Note: the PDK is modified. The flow below ran on ASAP7 with modified .lib files, in which the cells' delays, pin capacitances and power were randomly rescaled. The results are therefore not those of the original ASAP7. The other PDK files (.lef, .gds, wire RC) are unchanged.

===== src/rtl/seg_scan_driver.sv =====
// Eight-digit multiplexed seven-segment scanner. Display inputs are captured once
// per frame so a mid-frame update never tears the visible number.
module seg_scan_driver #(
   parameter int SCAN_DIV = 1000,
   parameter int DEAD     = 2
) (
   input  logic        clk,
   input  logic        rst,
   input  logic        en,
   input  logic [31:0] data,
   input  logic [7:0]  dp_mask,
   input  logic [7:0]  blank_mask,
   input  logic        lz_en,
   output logic [7:0]  segO,
   output logic [7:0]  sig,
   output logic        frame_tick
);
   localparam int CW = (SCAN_DIV > 1) ? $clog2(SCAN_DIV) : 1;

   logic [CW-1:0] cnt;
   logic [2:0]    digit;
   logic          loadPend;
   logic [31:0]   snapData;
   logic [7:0]    snapDp;
   logic [7:0]    snapBlank;
   logic          snapLz;
   logic          slotEnd;
   logic          loadNow;
   logic [7:0]    supp;
   logic [3:0]    nib;
   logic [7:0]    curSeg;

   function automatic logic [6:0] hexSeg(input logic [3:0] n);
      case (n)
         4'h0: hexSeg = 7'h3F;
         4'h1: hexSeg = 7'h06;
         4'h2: hexSeg = 7'h5B;
         4'h3: hexSeg = 7'h4F;
         4'h4: hexSeg = 7'h66;
         4'h5: hexSeg = 7'h6D;
         4'h6: hexSeg = 7'h7D;
         4'h7: hexSeg = 7'h07;
         4'h8: hexSeg = 7'h7F;
         4'h9: hexSeg = 7'h6F;
         4'hA: hexSeg = 7'h77;
         4'hB: hexSeg = 7'h7C;
         4'hC: hexSeg = 7'h39;
         4'hD: hexSeg = 7'h5E;
         4'hE: hexSeg = 7'h79;
         default: hexSeg = 7'h71;
      endcase
   endfunction

   assign slotEnd = (cnt == CW'(SCAN_DIV - 1));
   assign loadNow = en && (loadPend || (slotEnd && (digit == 3'd7)));

   // A digit is suppressed when it and every digit to its left are zero; digit 0 never is.
   always_comb begin
      logic zeroAbove;
      zeroAbove = 1'b1;
      supp      = '0;
      for (int k = 7; k >= 1; k--) begin
         zeroAbove = zeroAbove && (snapData[4*k +: 4] == 4'h0);
         supp[k]   = snapLz && zeroAbove;
      end
   end

   always_comb begin
      nib = snapData[{digit, 2'b00} +: 4];
      if (snapBlank[digit])
         curSeg = 8'h00;
      else if (supp[digit])
         curSeg = {snapDp[digit], 7'h00};
      else
         curSeg = {snapDp[digit], hexSeg(nib)};
   end

   always_ff @(posedge clk) begin
      if (rst) begin
         cnt        <= '0;
         digit      <= '0;
         loadPend   <= 1'b1;
         snapData   <= '0;
         snapDp     <= '0;
         snapBlank  <= '0;
         snapLz     <= 1'b0;
         frame_tick <= 1'b0;
         sig        <= 8'hFF;
         segO       <= 8'h00;
      end else if (!en) begin
         cnt        <= '0;
         digit      <= '0;
         loadPend   <= 1'b1;
         frame_tick <= 1'b0;
         sig        <= 8'hFF;
         segO       <= 8'h00;
      end else begin
         cnt        <= slotEnd ? '0 : cnt + 1'b1;
         if (slotEnd)
            digit <= digit + 3'd1;
         frame_tick <= loadNow;
         if (loadNow) begin
            snapData  <= data;
            snapDp    <= dp_mask;
            snapBlank <= blank_mask;
            snapLz    <= lz_en;
            loadPend  <= 1'b0;
         end
         // Blanking at the start of each slot lets the previous digit's driver turn off.
         if (cnt < CW'(DEAD)) begin
            sig  <= 8'hFF;
            segO <= 8'h00;
         end else begin
            sig  <= ~(8'b1 << digit);
            segO <= curSeg;
         end
      end
   end
endmodule


===== config.mk =====
export PLATFORM = asap7
export DESIGN_NAME = seg_scan_driver
export DESIGN_NICKNAME = d
export VERILOG_FILES = /design/src/rtl/seg_scan_driver.sv
export SDC_FILE = /design/constraint.sdc
export NUM_CORES = 1
export LEC_CHECK = 0
export BUFFER_PORTS_ARGS = -buffer_cell BUFx2_ASAP7_75t_R
export CORE_MARGIN = 2
export CORE_UTILIZATION = 50
export CORNER = TC
export DETAILED_ROUTE_END_ITERATION = 7
export GPL_TIMING_DRIVEN = 0
export PLACE_DENSITY_LB_ADDON = 0.12
export SYNTH_ARGS = -nofsm -noshare
export SYNTH_HDL_FRONTEND = slang
export SYNTH_SLANG_ARGS = --single-unit
export TC_NLDM_LIB_FILES = /design/modified/asap7sc7p5t_AO_RVT_TT_nldm_211120.lib /design/modified/asap7sc7p5t_INVBUF_RVT_TT_nldm_220122.lib /design/modified/asap7sc7p5t_OA_RVT_TT_nldm_211120.lib /design/modified/asap7sc7p5t_SIMPLE_RVT_TT_nldm_211120.lib /design/modified/asap7sc7p5t_SEQ_RVT_TT_nldm_220123.lib
export TNS_END_PERCENT = 20

===== constraint.sdc =====
# times in ps, capacitances in fF
create_clock -name clk -period 770 [get_ports clk]
set_clock_uncertainty 20 [all_clocks]
set_input_delay 38.5 -clock clk [delete_from_list [all_inputs] [get_ports clk]]
set_output_delay 38.5 -clock clk [all_outputs]
set_load 10 [all_outputs]

===== asap7_excerpts/config.mk =====
# From asap7/config.mk (excerpt)
# The design's config.mk overrides what is set with ?=.
export DONT_USE_CELLS          = *x1p*_ASAP7* *xp*_ASAP7*
export DONT_USE_CELLS          += SDF* ICG*
export IO_PLACER_H             ?= M4
export IO_PLACER_V             ?= M5
export MIN_ROUTING_LAYER       ?= M2
export MIN_CLK_ROUTING_LAYER   ?= M4
export MAX_ROUTING_LAYER       ?= M7

===== asap7_excerpts/tech.lef =====
# From asap7/lef/asap7_tech_1x_201209.lef (excerpt)
LAYER M2
  TYPE ROUTING ;
  DIRECTION HORIZONTAL ;
  WIDTH 0.018 ;
  PITCH 0.045 0.036 ;
END M2
LAYER M3
  TYPE ROUTING ;
  DIRECTION VERTICAL ;
  PITCH 0.036 ;
  WIDTH 0.018 ;
END M3
LAYER M4
  TYPE ROUTING ;
  DIRECTION HORIZONTAL ;
  PITCH 0.048 ;
  WIDTH 0.024 ;
END M4
LAYER M5
  TYPE ROUTING ;
  DIRECTION VERTICAL ;
  PITCH 0.048 ;
  WIDTH 0.024 ;
END M5
LAYER M6
  TYPE ROUTING ;
  DIRECTION HORIZONTAL ;
  PITCH 0.064 ;
  WIDTH 0.032 ;
END M6
LAYER M7
  TYPE ROUTING ;
  DIRECTION VERTICAL ;
  PITCH 0.064 ;
  WIDTH 0.032 ;
  TYPE ROUTING ;
  DIRECTION VERTICAL ;
END M7
# From asap7/lef/asap7sc7p5t_28_R_1x_220121a.lef (excerpt)
SITE asap7sc7p5t
  CLASS CORE ;
  SIZE 0.054 BY 0.270 ;
END asap7sc7p5t

===== asap7_excerpts/setRC.tcl =====
# From asap7/setRC.tcl (excerpt)
# Resistance in kohm and capacitance in fF, per um of wire. Final timing uses extracted values instead.
set_layer_rc -layer M2 -resistance 4.62311E-02 -capacitance 1.84542E-01
set_layer_rc -layer M3 -resistance 3.63251E-02 -capacitance 1.53955E-01
set_layer_rc -layer M4 -resistance 2.03083E-02 -capacitance 1.89434E-01
set_layer_rc -layer M5 -resistance 1.93005E-02 -capacitance 1.71593E-01
set_layer_rc -layer M6 -resistance 1.18619E-02 -capacitance 1.76146E-01
set_layer_rc -layer M7 -resistance 1.25311E-02 -capacitance 1.47030E-01
set_wire_rc -signal -resistance 3.23151E-02 -capacitance 1.73323E-01
set_wire_rc -clock -resistance 5.13971E-02 -capacitance 1.44549E-01

===== asap7_excerpts/modified/cells.lib =====
/* modified .lib: these are not the original PDK's values */
/* An excerpt, not the whole library; the values are the modified ones that the flow read. Cells:
   for some kinds of gate, the type with the most total area after synthesis (run 1). Some cells of
   the worst setup path after layout (run 1) are included. Some of that path's arcs have their delay
   table, with only the index points near the path's slews and loads. Where several tables fit an
   arc's edges, the slowest sets its delay; tables that set no delay on this path are left out.
   Further tables are examples, with their first few index points only. All files have the units and
   conditions of the first. Other cells, attributes and tables are omitted. */
/* /design/modified/asap7sc7p5t_AO_RVT_TT_nldm_211120.lib (modified) */
library (asap7sc7p5t_AO_RVT_TT_nldm_211120) {
  delay_model : table_lookup;
  capacitive_load_unit (1,ff);
  leakage_power_unit : "1pW";
  time_unit : "1ps";
  voltage_unit : "1V";
  nom_voltage : 0.7;
  lu_table_template (delay_template_7x7_x1) {
    variable_1 : input_net_transition;
    variable_2 : total_output_net_capacitance;
  }
  cell (AO21x1_ASAP7_75t_R) {
    area : 0.08748;
    leakage_power () {
      value : 81.2931;
    }
    pin (Y) {
      direction : output;
      function : "(A1 * A2) + (B)";
      timing () {
        related_pin : "A2";
        timing_sense : positive_unate;
        timing_type : combinational;
        cell_fall (delay_template_7x7_x1) {
          index_1 ("20, 40");
          index_2 ("0.72, 1.44");
          values ( \
            "39.4422, 44.5322", \
            "47.7866, 53.0951" \
          );
        }
      }
    }
    pin (A1) {
      direction : input;
      capacitance : 0.611627;
    }
    pin (A2) {
      direction : input;
      capacitance : 0.627022;
    }
    pin (B) {
      direction : input;
      capacitance : 0.627811;
    }
  }
}
/* /design/modified/asap7sc7p5t_INVBUF_RVT_TT_nldm_220122.lib (modified) */
library (asap7sc7p5t_INVBUF_RVT_TT_nldm_211120) {
  lu_table_template (delay_template_7x7_x1) {
    variable_1 : input_net_transition;
    variable_2 : total_output_net_capacitance;
  }
  cell (BUFx2_ASAP7_75t_R) {
    area : 0.0729;
    leakage_power () {
      value : 113.234;
    }
    pin (Y) {
      direction : output;
      function : "A";
      timing () {
        related_pin : "A";
        timing_sense : positive_unate;
        timing_type : combinational;
        cell_rise (delay_template_7x7_x1) {
          index_1 ("10, 20, 40");
          index_2 ("1.44, 2.88, 5.76");
          values ( \
            "29.3542, 34.4461, 43.9904", \
            "34.4219, 39.5483, 48.8794", \
            "42.8251, 48.112, 57.5405" \
          );
        }
      }
    }
    pin (A) {
      direction : input;
      capacitance : 0.496879;
    }
  }
  cell (INVx1_ASAP7_75t_R) {
    area : 0.04374;
    leakage_power () {
      value : 48.0893;
    }
    pin (Y) {
      direction : output;
      function : "!A";
      timing () {
        related_pin : "A";
        timing_sense : negative_unate;
        timing_type : combinational;
        cell_rise (delay_template_7x7_x1) {
          index_1 ("5, 10");
          index_2 ("0.72, 1.44, 2.88");
          values ( \
            "11.8112, 16.8285, 26.6341", \
            "14.8759, 19.8632, 29.6051" \
          );
        }
      }
    }
    pin (A) {
      direction : input;
      capacitance : 0.607529;
    }
  }
}
/* /design/modified/asap7sc7p5t_OA_RVT_TT_nldm_211120.lib (modified) */
library (asap7sc7p5t_OA_RVT_TT_nldm_211120) {
  lu_table_template (delay_template_7x7_x1) {
    variable_1 : input_net_transition;
    variable_2 : total_output_net_capacitance;
  }
  power_lut_template (power_template_7x7_x1) {
    variable_1 : input_transition_time;
    variable_2 : total_output_net_capacitance;
  }
  cell (OA211x2_ASAP7_75t_R) {
    area : 0.11664;
    leakage_power () {
      value : 147.355;
    }
    pin (Y) {
      direction : output;
      function : "(A1 * B * C) + (A2 * B * C)";
      timing () {
        related_pin : "B";
        timing_sense : positive_unate;
        timing_type : combinational;
        when : "(A1 * !A2 * C)";
        cell_rise (delay_template_7x7_x1) {
          index_1 ("20, 40, 80");
          index_2 ("1.44, 2.88");
          values ( \
            "44.605, 50.6494", \
            "51.5018, 57.4348", \
            "61.2125, 67.4463" \
          );
        }
      }
      internal_power () {
        related_pin : "C";
        when : "(!A1 * A2 * B)";
        rise_power (power_template_7x7_x1) {
          index_1 ("5, 10");
          index_2 ("1.44, 2.88");
          values ( \
            "0.306518, 0.316586", \
            "0.303307, 0.313602" \
          );
        }
      }
    }
    pin (A1) {
      direction : input;
      capacitance : 0.527139;
    }
    pin (A2) {
      direction : input;
      capacitance : 0.558261;
    }
    pin (B) {
      direction : input;
      capacitance : 0.425317;
    }
    pin (C) {
      direction : input;
      capacitance : 0.43681;
    }
  }
}
/* /design/modified/asap7sc7p5t_SIMPLE_RVT_TT_nldm_211120.lib (modified) */
library (asap7sc7p5t_SIMPLE_RVT_TT_nldm_211120) {
  lu_table_template (delay_template_7x7_x1) {
    variable_1 : input_net_transition;
    variable_2 : total_output_net_capacitance;
  }
  power_lut_template (power_template_7x7_x1) {
    variable_1 : input_transition_time;
    variable_2 : total_output_net_capacitance;
  }
  cell (AND2x2_ASAP7_75t_R) {
    area : 0.08748;
    leakage_power () {
      value : 200.713;
    }
    pin (Y) {
      direction : output;
      function : "(A * B)";
      timing () {
        related_pin : "A";
        timing_sense : positive_unate;
        timing_type : combinational;
        cell_rise (delay_template_7x7_x1) {
          index_1 ("5, 10");
          index_2 ("1.44, 2.88, 5.76");
          values ( \
            "25.7043, 30.4441, 38.6792", \
            "27.3066, 32.0321, 40.2989" \
          );
        }
      }
    }
    pin (A) {
      direction : input;
      capacitance : 0.449493;
    }
    pin (B) {
      direction : input;
      capacitance : 0.489479;
    }
  }
  cell (MAJx2_ASAP7_75t_R) {
    area : 0.13122;
    leakage_power () {
      value : 123.884;
    }
    pin (Y) {
      direction : output;
      function : "(A * B) + (A * C) + (B * C)";
      timing () {
        related_pin : "A";
        timing_sense : positive_unate;
        timing_type : combinational;
        cell_rise (delay_template_7x7_x1) {
          index_1 ("5, 10");
          index_2 ("1.44, 2.88");
          values ( \
            "35.9807, 42.3654", \
            "38.43, 44.802" \
          );
        }
      }
    }
    pin (A) {
      direction : input;
      capacitance : 0.73507;
    }
    pin (B) {
      direction : input;
      capacitance : 1.38708;
    }
    pin (C) {
      direction : input;
      capacitance : 1.17958;
    }
  }
  cell (NAND2x1_ASAP7_75t_R) {
    area : 0.08748;
    leakage_power () {
      value : 66.6019;
    }
    pin (Y) {
      direction : output;
      function : "(!A) + (!B)";
      timing () {
        related_pin : "B";
        timing_sense : negative_unate;
        timing_type : combinational;
        cell_rise (delay_template_7x7_x1) {
          index_1 ("40, 80");
          index_2 ("0.72, 1.44, 2.88");
          values ( \
            "25.9528, 32.868, 43.6339", \
            "35.2629, 44.8169, 59.4016" \
          );
        }
      }
      internal_power () {
        related_pin : "B";
        rise_power (power_template_7x7_x1) {
          index_1 ("5, 10, 20");
          index_2 ("0.72, 1.44, 2.88");
          values ( \
            "0.255941, 0.266123, 0.274369", \
            "0.245872, 0.253849, 0.263076", \
            "0.235912, 0.241981, 0.251175" \
          );
        }
      }
    }
    pin (A) {
      direction : input;
      capacitance : 0.891165;
    }
    pin (B) {
      direction : input;
      capacitance : 0.891298;
    }
  }
  cell (NOR2x1_ASAP7_75t_R) {
    area : 0.08748;
    leakage_power () {
      value : 51.6996;
    }
    pin (Y) {
      direction : output;
      function : "(!A * !B)";
      timing () {
        related_pin : "A";
        timing_sense : negative_unate;
        timing_type : combinational;
        cell_rise (delay_template_7x7_x1) {
          index_1 ("5, 10, 20");
          index_2 ("0.72, 1.44");
          values ( \
            "15.5735, 20.2814", \
            "18.0966, 22.8416", \
            "22.1024, 27.3824" \
          );
        }
      }
    }
    pin (A) {
      direction : input;
      capacitance : 1.26171;
    }
    pin (B) {
      direction : input;
      capacitance : 1.28165;
    }
  }
  cell (OR3x1_ASAP7_75t_R) {
    area : 0.08748;
    leakage_power () {
      value : 70.1384;
    }
    pin (Y) {
      direction : output;
      function : "(A) + (B) + (C)";
      timing () {
        related_pin : "C";
        timing_sense : positive_unate;
        timing_type : combinational;
        cell_fall (delay_template_7x7_x1) {
          index_1 ("20, 40, 80");
          index_2 ("0.72, 1.44, 2.88");
          values ( \
            "48.9251, 54.5643, 63.8674", \
            "54.7151, 60.4098, 69.7774", \
            "63.0057, 68.9423, 78.6352" \
          );
        }
      }
    }
    pin (A) {
      direction : input;
      capacitance : 0.751216;
    }
    pin (B) {
      direction : input;
      capacitance : 0.702389;
    }
    pin (C) {
      direction : input;
      capacitance : 0.702752;
    }
  }
  cell (XOR2x2_ASAP7_75t_R) {
    area : 0.16038;
    leakage_power () {
      value : 203.401;
    }
    pin (Y) {
      direction : output;
      function : "(A * !B) + (!A * B)";
      timing () {
        related_pin : "A";
        timing_sense : positive_unate;
        timing_type : combinational;
        when : "!B";
        cell_rise (delay_template_7x7_x1) {
          index_1 ("5, 10, 20");
          index_2 ("1.44, 2.88");
          values ( \
            "40.7633, 47.6765", \
            "42.8979, 49.8065", \
            "46.8561, 53.7324" \
          );
        }
      }
    }
    pin (A) {
      direction : input;
      capacitance : 1.18788;
    }
    pin (B) {
      direction : input;
      capacitance : 1.25392;
    }
  }
}
/* /design/modified/asap7sc7p5t_SEQ_RVT_TT_nldm_220123.lib (modified) */
library (asap7sc7p5t_SEQ_RVT_TT_nldm_220123) {
  lu_table_template (delay_template_7x7) {
    variable_1 : input_net_transition;
    variable_2 : total_output_net_capacitance;
  }
  power_lut_template (passive_power_template_7x1) {
    variable_1 : input_transition_time;
  }
  cell (DFFHQNx1_ASAP7_75t_R) {
    area : 0.2916;
    leakage_power () {
      value : 167.708;
    }
    pin (QN) {
      direction : output;
      function : "IQN";
      timing () {
        related_pin : "CLK";
        timing_sense : non_unate;
        timing_type : rising_edge;
        cell_fall (delay_template_7x7) {
          index_1 ("20, 40, 80");
          index_2 ("2.88, 5.76, 11.52");
          values ( \
            "85.6988, 102.355, 130.004", \
            "93.24, 109.899, 137.568", \
            "103.613, 120.282, 147.94" \
          );
        }
      }
    }
    pin (CLK) {
      direction : input;
      capacitance : 0.488978;
      internal_power () {
        when : "(!D * !QN)";
        fall_power (passive_power_template_7x1) {
          index_1 ("5, 10, 20");
          values ( \
            "0.77468, 0.770047, 0.762083" \
          );
        }
      }
    }
    pin (D) {
      direction : input;
      capacitance : 0.575587;
    }
    ff (IQN,IQNN) {
      clocked_on : "CLK";
      next_state : "!D";
    }
  }
}

(results with the modified .lib)
# Cells and area after synthesis (run 1), for the excerpt's cell types
# synth_cells_by_type
cell_type,count,area_um2
DFFHQNx1,80,23.328
OA211x2,61,7.115
NAND2x1,68,5.949
OR3x1,26,2.274
AND2x2,19,1.662
INVx1,36,1.575
BUFx2,19,1.385
AO21x1,14,1.225
NOR2x1,6,0.525
XOR2x2,3,0.481
MAJx2,1,0.131
types not in the excerpt (19),82,9.054
total,415,54.704

# Cell delays on the worst setup path of the routed design (run 1)
# Extracted parasitics: loads include the wires, and delays are computed at the effective capacitance, not at the whole load.
# layout_path_start
path_kind,flip-flop to flip-flop
launch_clk_at_ps,109.0
# layout_arcs
cell_type,pins,edges,input_wire_delay_ps,in_slew_ps,fanout,output_load_fF,arc_delay_ps,out_arrival_ps
DFFHQNx1,CLK to QN,rise to fall,0.0,62.3,4,4.48,108.0,216.9
OR3x1,B to Y,fall to fall,0.8,63.7,4,3.33,79.8,297.5
OR4x1,B to Y,fall to fall,0.3,48.7,5,4.64,95.9,393.8
OR3x1,C to Y,fall to fall,0.6,67.2,2,1.77,68.4,462.8
OR2x2,B to Y,fall to fall,0.1,31.9,3,2.58,52.6,515.4
AO21x1,A2 to Y,fall to fall,0.2,25.3,1,1.36,46.1,561.8
BUFx6f,A to Y,fall to fall,0.1,24.9,8,8.69,41.0,602.9
BUFx3,A to Y,fall to fall,1.1,24.9,10,10.28,53.2,657.2
NAND2x1,B to Y,fall to rise,1.0,45.2,1,0.99,29.9,688.1
OA211x2,B to Y,rise to rise,0.2,35.3,1,0.53,46.1,734.3
BUFx2,A to Y,rise to rise,0.0,15.9,1,0.71,29.7,764.1
# layout_capture
arrival_time_ps,764.2
t_required_ps,845.3
slack_ps,81.1

(results with the modified .lib)
==> results of run 1 <==
-- flip-flops by register name, summed over array words and instances (netlist names), 3 cells and up --
name,count
cnt,10
digit,3
snapData,32
snapBlank,8
snapDp,8
segO,8
sig,8
-- cell usage in the layout, fill, tap and decap left out, drive strengths merged --
cell type	count
OA211	61
OR2	10
DFFHQN	80
AND3	17
XNOR2	2
AND5	3
AOI221	2
INV	38
OR3	26
AOI211	2
NAND3	1
AO21	14
OA222	1
AND4	9
AO22	1
BUF	263
XOR2	3
OAI21	4
AO33	1
OR4	3
MAJ	1
AOI21	5
NAND2	68
AO221	1
NOR2	6
AND2	19
OA21	9
-- worst min-delay path by stage --
stage          cells after the start                         to     start
3_3_place_gp                       2          cnt[1]$_SDFF_PP0_        en
4_1_cts                            2  snapData[22]$_SDFFE_PP0P_  data[22]
2_1_floorplan                      1          cnt[1]$_SDFF_PP0_        en
5_1_grt                            5          cnt[0]$_SDFF_PP0_        en
3_5_place_dp                       2          cnt[1]$_SDFF_PP0_        en
6_report                           5          cnt[0]$_SDFF_PP0_        en
-- worst min-delay path, cell delays in order --
cell	delay [ps]
BUFx2	23
BUFx2	29
BUFx2	30
BUFx2	33
AND3x1	24
-- where the power goes --
group	switching, µW	leakage (µW)	internal, µW	total (µW)
Clock	45.3	0.00211	43.9	89.1
Sequential	5.51	0.0130	174	180
Combinational	20.8	0.0421	39.0	59.9
Total	71.6	0.0572	257	329
-- cells by family (layout without fill, tap and decap cells) --
family          Yosys count  count (layout)  share of synthesized area
xor+xnor                  5               5                     0.0147
fa+ha+maj                 1               1                    0.00240
simple gates            162             162                      0.265
compound gates          101             101                      0.213
buf+inv                  66             301                     0.0781
flops                    80              80                      0.426
-- per-stage QoR --
stage | instances | total power, µW
2_1_floorplan | 415 | 223
3_3_place_gp | 559 | 231
3_5_place_dp | 559 | 232
4_1_cts | 693 | 325
5_1_grt | 726 | 336
6_report | 726 | 329
-- repair_timing --
item,CTS,global route
resized for setup,0,0
endpoints found under the hold margin,57,11
hold buffers,118,33
-- routing by layer --
metal / up-vias / share of wire
M5: 0 / 0.043
M2: 2452 / 0.39
M6: 0 / 0
M4: 52 / 0.083
M3: 250 / 0.49
M7: - / 0
M1: 1897 / -
-- final cells by class --
| cell class | count | area share |
|---|---|---|
| Multi-Input combinational cell | 269 | 0.362 |
| Sequential cell | 80 | 0.312 |
| Inverter | 36 | 0.0210 |
| Timing Repair Buffer | 219 | 0.213 |
| Clock buffer | 14 | 0.0236 |
| Clock inverter | 2 | 0.00253 |
| Tap cell | 76 | 0.0296 |
| Buffer | 30 | 0.0360 |
==> flow_metrics.tcl, run 1 <==
set metrics [dict create \
    stdcell_area_um2 74.8 \
    start_util 0.514 \
    cp-endpoint "snapData[19]$_SDFFE_PP0P_" \
    required_ps 845 \
    drt-total-wl_um 1290 \
    multi_input_area_um2 27.1 \
    numCtsBuffers 9 \
    grt.overflow.total 0 \
    syn2layout_area_growth_pct 36.8 \
    clk_pin_slew_ps 66 \
    reg2reg_depth 10 \
    r2r-start "cnt[1]$_SDFF_PP0_" \
    m4_length_um 107 \
    clk_latency_ps 112 \
    grt_usage 0.0721 \
    cts-htree-levels 3 \
    nets 697 \
    layout-drive-gt1-share 0.572 \
    antenna_cells 0 \
    post-route-drc-count 0 \
    drt_iter0_drc 160 \
    p_leak_uw 0.0572 \
    rsz0062_at_grt "false" \
    worst-path-stages 10 \
    maxCapViolations 0 \
    holdCritPathClass "in2reg" \
    synth_top_area_frac 0.426 \
    wl_per_cell_um 1.78 \
    r2r-end "snapData[19]$_SDFFE_PP0P_" \
    gp_congestion 0.578 \
    tns_ps 0 \
    finalCoreUtilization 0.704 \
    yosysMostFrequentCell "DFFHQNx1" \
    crit_start "cnt[1]$_SDFF_PP0_" \
    worst_pin_slew_ps 146 \
    postCtsSetupBuffers 0 \
    grt_util_m4 0.0254 \
    start_kind "flip-flop" \
    ios 69 \
    hold_violations 0 \
    synth_commonest_cells "DFFHQNx1 (80), NAND2x1 (68), OA211x2 (61)" \
    chipWidth_um 14.5 \
    dr_total_vias 4651 \
    hold_slack_ps 14.5 \
    synth.yosys.seq_area_share 0.426 \
    ys_warn_count 1 \
    grt_pass1_vias 4276 \
    nFillCells 581 \
    cp.arrival_ps 764 \
    syn-cell-area_um2 54.7 \
    die_h_um 14.5 \
    detail-route-antenna-nets 0 \
    fmax_mhz 1450 \
    fin_crit_sh 0.895 \
    ys.flop_type "DFFHQNx1" \
    cts_tree "built" \
    slowest_stage "DFFHQNx1" \
    crit_top_cell "OR3x1" \
    grt_pass1_wl_um 2020 \
    m3_usage 0.145 \
    end_kind "flip-flop" \
    grt_max_degree 14 \
    critPathKind "reg2reg" \
    root_buffer "BUFx2" \
    synth_cells 415 \
    via_per_inst 6.41 \
    async_flop_share 0 \
    hpwl_um 871 \
    numClockSinks 80 \
    finalMaxSlewViolations 0 \
    cpPeakStageDelay_ps 108 \
    crit_buf_inv 3 \
    busiest_layer "M2" \
    core_area_um2 106 \
    clk_path_buf_depth 2 \
    place_area_um2 61.9 \
    rrSetupSlack_ps 81 \
    postSynthAreaPerCell_um2 0.132 \
    crit_fanout 10 \
    finalCriticalPeriod_ps 689 \
    cp_cell_sequence "OR3x1 -> OR4x1 -> OR3x1 -> OR2x2 -> AO21x1 -> BUFx6f -> BUFx3 -> NAND2x1 -> OA211x2 -> BUFx2" \
    synth_area_leader_cell "DFFHQNx1" \
    irDropWorstVdd_uv 2180 \
    io_buffers 68 \
    wl_m3_um 630 \
    seq_area_um2 23.3 \
    row_count 38 \
    pre_cts_ws_ps 128 \
    ys_types 30 \
    drtPass1Iterations 4 \
    synth.net_count 467 \
    wl_m2_um 499 \
    finalSetupViolations 0 \
    fin_ws_ps 81.1 \
    run_status "finished clean" \
    yosys-top-cells-area "DFFHQNx1 (43%), OA211x2 (13%), NAND2x1 (11%), OR3x1 (4.2%), AND2x2 (3.0%)" \
    path_delay_family "simple AND/OR/NAND/NOR gates" \
    die_area_um2 209 \
    synth_seq_cells 80 \
    p_per_area_nw_per_um2 4390 \
    use_m2 0.155 \
    slew_headroom 0.543 \
]
Power figures use the tool's default switching activity.
==> run 2, diff against run 1 <==
- CORE_ASPECT_RATIO: default -> 1.75
(results with the modified .lib)
==> run 2 against run 1 <==
Critical path depth shrank 1. Clock-buffer cell count is the same. Fmax grew 5.5%. Final area shrank 3.4%. Flip-flop and latch count is the same. Clock power grew 2.8%. Sequential share of layout area grew 1.1 points. Critical path type unchanged.
==> flow_metrics.tcl, run 2 (same netlist as run 1, synthesis figures left out) <==
set metrics [dict create \
    clk_latency_ps 103 \
    ios 69 \
    layout_common_cells "BUFx2 (190), DFFHQNx1 (80), NAND2x1 (68)" \
    path_delay_family "simple AND/OR/NAND/NOR gates" \
    gp_congestion 0.552 \
    maxCapViolations 0 \
    via_per_inst 6.24 \
    numCtsBuffers 9 \
    hpwl_um 929 \
    tns_ps 0 \
    core_area_um2 106 \
    grt_pass1_vias 4259 \
    post-route-drc-count 0 \
    detail-route-antenna-nets 0 \
    grt_usage 0.0716 \
    rsz0062_at_grt "false" \
    nets 648 \
    drt-total-wl_um 1230 \
    pre_cts_ws_ps 128 \
    wl_per_cell_um 1.75 \
    clk_path_buf_depth 2 \
    largest_registers "snapData x32, cnt x10" \
    syn2layout_area_growth_pct 32.1 \
    grt.overflow.total 0 \
    worst-path-stages 9 \
    fin_crit_sh 0.848 \
    irDropWorstVdd_uv 1340 \
    holdPathStages 4 \
    holdCritPathClass "in2reg" \
    cp.arrival_ps 718 \
    layout_commonest_cell "BUFx2" \
    run_status "finished clean" \
    start_kind "flip-flop" \
    p_leak_uw 0.0537 \
    die_area_um2 212 \
    layout-drive-gt1-share 0.537 \
    finalMaxSlewViolations 0 \
    fin_ws_ps 117 \
    dr_total_vias 4375 \
    hold_violations 0 \
    place_area_um2 62.6 \
    cts-htree-levels 3 \
    cpPeakStageDelay_ps 101 \
    end_kind "flip-flop" \
    drt_iter0_drc 117 \
    cts_tree "built" \
    p_per_area_nw_per_um2 4490 \
    finalCriticalPeriod_ps 653 \
    drtPass1Iterations 4 \
    clk_pin_slew_ps 39 \
    crit_top_cell "OR3x1" \
    row_count 50 \
    regMostFlops "snapData" \
    required_ps 835 \
    cts.repair.resized 0 \
    finalCoreUtilization 0.684 \
    cp_cell_sequence "OR3x1 -> OR4x1 -> OR3x1 -> OR2x2 -> AO21x1 -> BUFx6f -> BUFx3 -> NAND2x1 -> OA211x2" \
    grt_pass1_wl_um 2000 \
    start_util 0.518 \
    stdcell_area_um2 72.3 \
    worst_pin_slew_ps 137 \
    ctsHoldBuffers 102 \
    chipWidth_um 11.9 \
    crit_buf_inv 2 \
    numClockSinks 80 \
    grt_max_degree 14 \
    postCtsSetupBuffers 0 \
    antenna_cells 0 \
    slew_headroom 0.571 \
    rrSetupSlack_ps 117 \
    finalSetupViolations 0 \
    reg2reg_depth 9 \
    fmax_mhz 1530 \
    crit_fanout 10 \
    root_buffer "BUFx4" \
    slowest_stage "DFFHQNx1" \
    critPathKind "reg2reg" \
    die_h_um 17.8 \
    io_buffers 68 \
    largest_register_ff_count 32 \
]
run 2: changes by cell type in the layout (fill, tap and decap cells not counted):
| cell | change |
|---|---|
| BUFx4f | +2 |
| BUFx4 | +9 |
| INVx6 | -1 |
| BUFx2 | -59 |
| BUFx16f | -1 |
| CKINVDCx5p33 | +1 |
run 2: metal layers:
| metal | wire (µm) | up-vias | GRT usage | part of all wire |
|---|---|---|---|---|
| M7 | 0 | - | 0 | 0 |
| M6 | 0 | 0 | 0 | 0 |
| M5 | 57 | 0 | 0.0283 | 0.046 |
| M4 | 88 | 47 | 0.0220 | 0.072 |
| M3 | 655 | 192 | 0.156 | 0.53 |
| M2 | 425 | 2337 | 0.140 | 0.35 |
| M1 | - | 1799 | - | - |
run 2: worst reg2reg max path, delay by kind of cell (launching register included):
| kind | cells | stage delay, ps |
|---|---|---|
| and+or+nand+nor | 5 | 330 |
| AOI/OAI and AO/OA | 2 | 91 |
| buffers and inverters | 2 | 93 |
| DFF | 1 | 101 |
run 2: cell type report:
class                      count  area (µm²)
clock inverter                 2       0.394
inverter                      36        1.57
buffer                        30        2.70
clock buffer                  14        1.87
multi-input combinational    269        27.1
timing repair buffer         170        12.4
sequential                    80        23.3
fill                         564        33.4
tap                          100        2.92
run 2: per-stage QoR:
step | hold WS (ps) | cells | total power, µW
after floorplan | 22.3 | 415 | 223
after global placement | 60.5 | 583 | 231
after detailed placement | 60.7 | 583 | 232
after CTS | 10.1 | 701 | 325
after global routing | 5.62 | 701 | 332
final | 13.6 | 701 | 325
run 2: worst paths after layout:
| kind | start | to |
|---|---|---|
| max reg2reg | cnt[0]$_SDFF_PP0_ | snapData[13]$_SDFFE_PP0P_ |
| min | data[26] | snapData[26]$_SDFFE_PP0P_ |
| min reg2reg | loadPend$_SDFFE_PP1P_ | frame_tick$_SDFF_PP0_ |
| max | cnt[0]$_SDFF_PP0_ | snapData[13]$_SDFFE_PP0P_ |
run 2: report_power, final:
part           leakage, µW  internal, µW  total (µW)  switching, µW
clock network      0.00223          47.4        91.6           44.2
logic               0.0384          34.6        53.7           19.0
registers           0.0130           174         180           5.67
==> run 3, diff against run 2 <==
- clock period: 770 -> 580 ps (I/O delays scaled with it)
(results with the modified .lib)
==> run 3 against run 2 <==
The run now ends with setup timing unresolved. Fmax grew 12%. Sequential share of layout area shrank 0.71 points. Sequential power grew 32%. Die area is the same. Flip-flop and latch count is the same. Combinational power grew 39%. Clock power grew 3.1%. Largest power group unchanged.
==> flow_metrics.tcl, run 3 (same netlist as run 1, synthesis figures left out) <==
set metrics [dict create \
    run_status "complete, but fails checks" \
    violations "setup timing" \
    cts-htree-levels 3 \
    fin_crit_sh 1.00 \
    die_h_um 17.8 \
    slowest_stage "DFFHQNx1" \
    detail-route-antenna-nets 0 \
    swShare 0.219 \
    holdPathStages 4 \
    switching_power_uw 89.2 \
    post-route-drc-count 0 \
    gp_congestion 0.550 \
    fin_ws_ps -1.69 \
    worst_pin_slew_ps 96.9 \
    final_cells 719 \
    clk_pin_slew_ps 38 \
    dr_total_vias 4499 \
    core_area_um2 106 \
    cts_tree "built" \
    wl_m2_um 437 \
    holdCritPathClass "in2reg" \
    wl_per_cell_um 1.81 \
    finalSetupViolations 8 \
    reg2reg_depth 9 \
    rrSetupSlack_ps -2 \
    syn2layout_area_growth_pct 35.1 \
    irDropWorstVdd_uv 1510 \
    finalCoreUtilization 0.699 \
    hold_start "data[1]" \
    grt_max_degree 13 \
    rsz0062_at_grt "true" \
    place_inst 583 \
    drt_iter0_drc 116 \
    drtPass1Iterations 4 \
    largest_register_ff_count 32 \
    ios 69 \
    grt.overflow.total 0 \
    cp.arrival_ps 663 \
    finalMaxSlewViolations 0 \
    p_per_area_nw_per_um2 5510 \
    finalCriticalPeriod_ps 582 \
    nets 667 \
    via_per_inst 6.26 \
    regMostFlops "snapData" \
    numCtsBuffers 9 \
    grt_pass1_wl_um 2060 \
    hpwl_um 937 \
    start_kind "flip-flop" \
    required_ps 662 \
    hold_violations 0 \
    slew_headroom 0.697 \
    grt_usage 0.0737 \
    cpPeakStageDelay_ps 84 \
    nFillCells 565 \
    min_to "snapData[1]$_SDFFE_PP0P_" \
    chipWidth_um 11.9 \
    m3_usage 0.164 \
    largest_registers "snapData x32, cnt x10" \
    drt-total-wl_um 1300 \
    p_clk_frac 0.232 \
    p_leak_uw 0.0572 \
    grt_pass1_vias 4465 \
    wl_m3_um 708 \
    layout_common_cells "BUFx2 (190), DFFHQNx1 (80), NAND2x1 (67)" \
    pwr-share-comb 0.183 \
    grt_util_m4 0.0226 \
    clk_path_buf_depth 2 \
    fmax_mhz 1720 \
    cp_cell_sequence "OR4x1 -> OR4x1 -> OR3x1 -> OR2x2 -> AO21x1 -> BUFx6f -> BUFx12f -> BUFx6f -> OA211x2" \
    clk_latency_ps 103 \
    root_buffer "BUFx4" \
    die_area_um2 212 \
    use_m2 0.138 \
    antenna_cells 0 \
    layout-drive-gt1-share 0.559 \
    numClockSinks 80 \
    busiest_layer "M3" \
    r2r-start "cnt[7]$_SDFF_PP0_" \
    io_buffers 68 \
    seq_power_share 0.585 \
    r2r-end "snapData[8]$_SDFFE_PP0P_" \
    start_util 0.518 \
    critPathKind "reg2reg" \
    row_count 50 \
    crit_fanout 10 \
    end_kind "flip-flop" \
    m4_length_um 92 \
    maxCapViolations 0 \
    layout_commonest_cell "BUFx2" \
    internal_power_uw 318 \
]
==> run 3: changes by cell type in the layout (fill, tap and decap cells not counted), moves of 2 or more <==
| cell | change |
|---|---|
| BUFx3 | +12 |
| BUFx12f | +2 |
| INVx1 | -4 |
| INVx2 | +4 |
| BUFx6f | +5 |
| BUFx16f | -2 |
==> run 3: power groups by stage <==
stage	registers (µW)	logic (µW)	clock network, µW
global placement	248	59.8	0
CTS	238	72.7	94.8
global route	239	77.3	99.9
detailed placement	248	60.4	0
finish	238	74.5	94.4
floorplan	247	50.4	0
==> run 3: stage by stage <==
step                TNS, ps  worst slack [ps]  power (µW)  instance area (µm²)  hold slack [ps]
CTS                   -1.32            -0.666         406                 72.9             2.37
global route           -195             -8.04         416                 73.9            0.170
detailed placement    -2989             -60.6         309                 62.8             51.2
finish                -4.60             -1.69         407                 73.9             5.56
floorplan              -774             -17.6         297                 55.0             12.8
global placement      -2588             -54.1         308                 62.8             50.0
==> run 3: critical path: cells and delay by family, from the launching register on <==
kind | cells | cell delay [ps]
flops | 1 | 84
simple gates | 4 | 250
buf+inv | 3 | 125
compound gates | 2 | 96
==> run 3: layout make-up <==
| class | instances | area (µm²) | area share |
|---|---|---|---|
| inverters | 36 | 1.63 | 0.0221 |
| clock inverters | 3 | 0.248 | 0.00335 |
| flip-flops and latches | 80 | 23.3 | 0.316 |
| plain buffers | 30 | 3.44 | 0.0466 |
| repair buffers | 189 | 14.0 | 0.189 |
| clock buffers | 12 | 1.18 | 0.0160 |
| multi-input cells | 269 | 27.2 | 0.368 |
| well taps | 100 | 2.92 | 0.0395 |
==> run 3: how the worst max path moves through the flow <==
stage,from,end,slack [ps],cells after the start
floorplan,cnt[1]$_SDFF_PP0_,snapData[26]$_SDFFE_PP0P_,-18,9
global placement,cnt[1]$_SDFF_PP0_,snapData[26]$_SDFFE_PP0P_,-54,9
detailed placement,cnt[1]$_SDFF_PP0_,snapData[7]$_SDFFE_PP0P_,-61,9
CTS,cnt[7]$_SDFF_PP0_,snapData[20]$_SDFFE_PP0P_,-0.7,9
global route,cnt[7]$_SDFF_PP0_,snapData[20]$_SDFFE_PP0P_,-8,9
finish,cnt[7]$_SDFF_PP0_,snapData[8]$_SDFFE_PP0P_,-2,9
==> run 3: routing by layer <==
| layer | up-vias | share of wire |
|---|---|---|
| M1 | 1836 | - |
| M3 | 208 | 0.55 |
| M5 | 0 | 0.046 |
| M7 | - | 0 |
| M4 | 55 | 0.071 |
| M2 | 2400 | 0.34 |
| M6 | 0 | 0 |
==> run 3: what timing repair did <==
action / CTS / global route
hold buffers: 102 / 4
resized for setup: 10 / 7
setup buffers: 11 / 4
endpoints found under the hold margin: 57 / 4
setup endpoints to repair: 56 / 53
pin swaps: 3 / 2
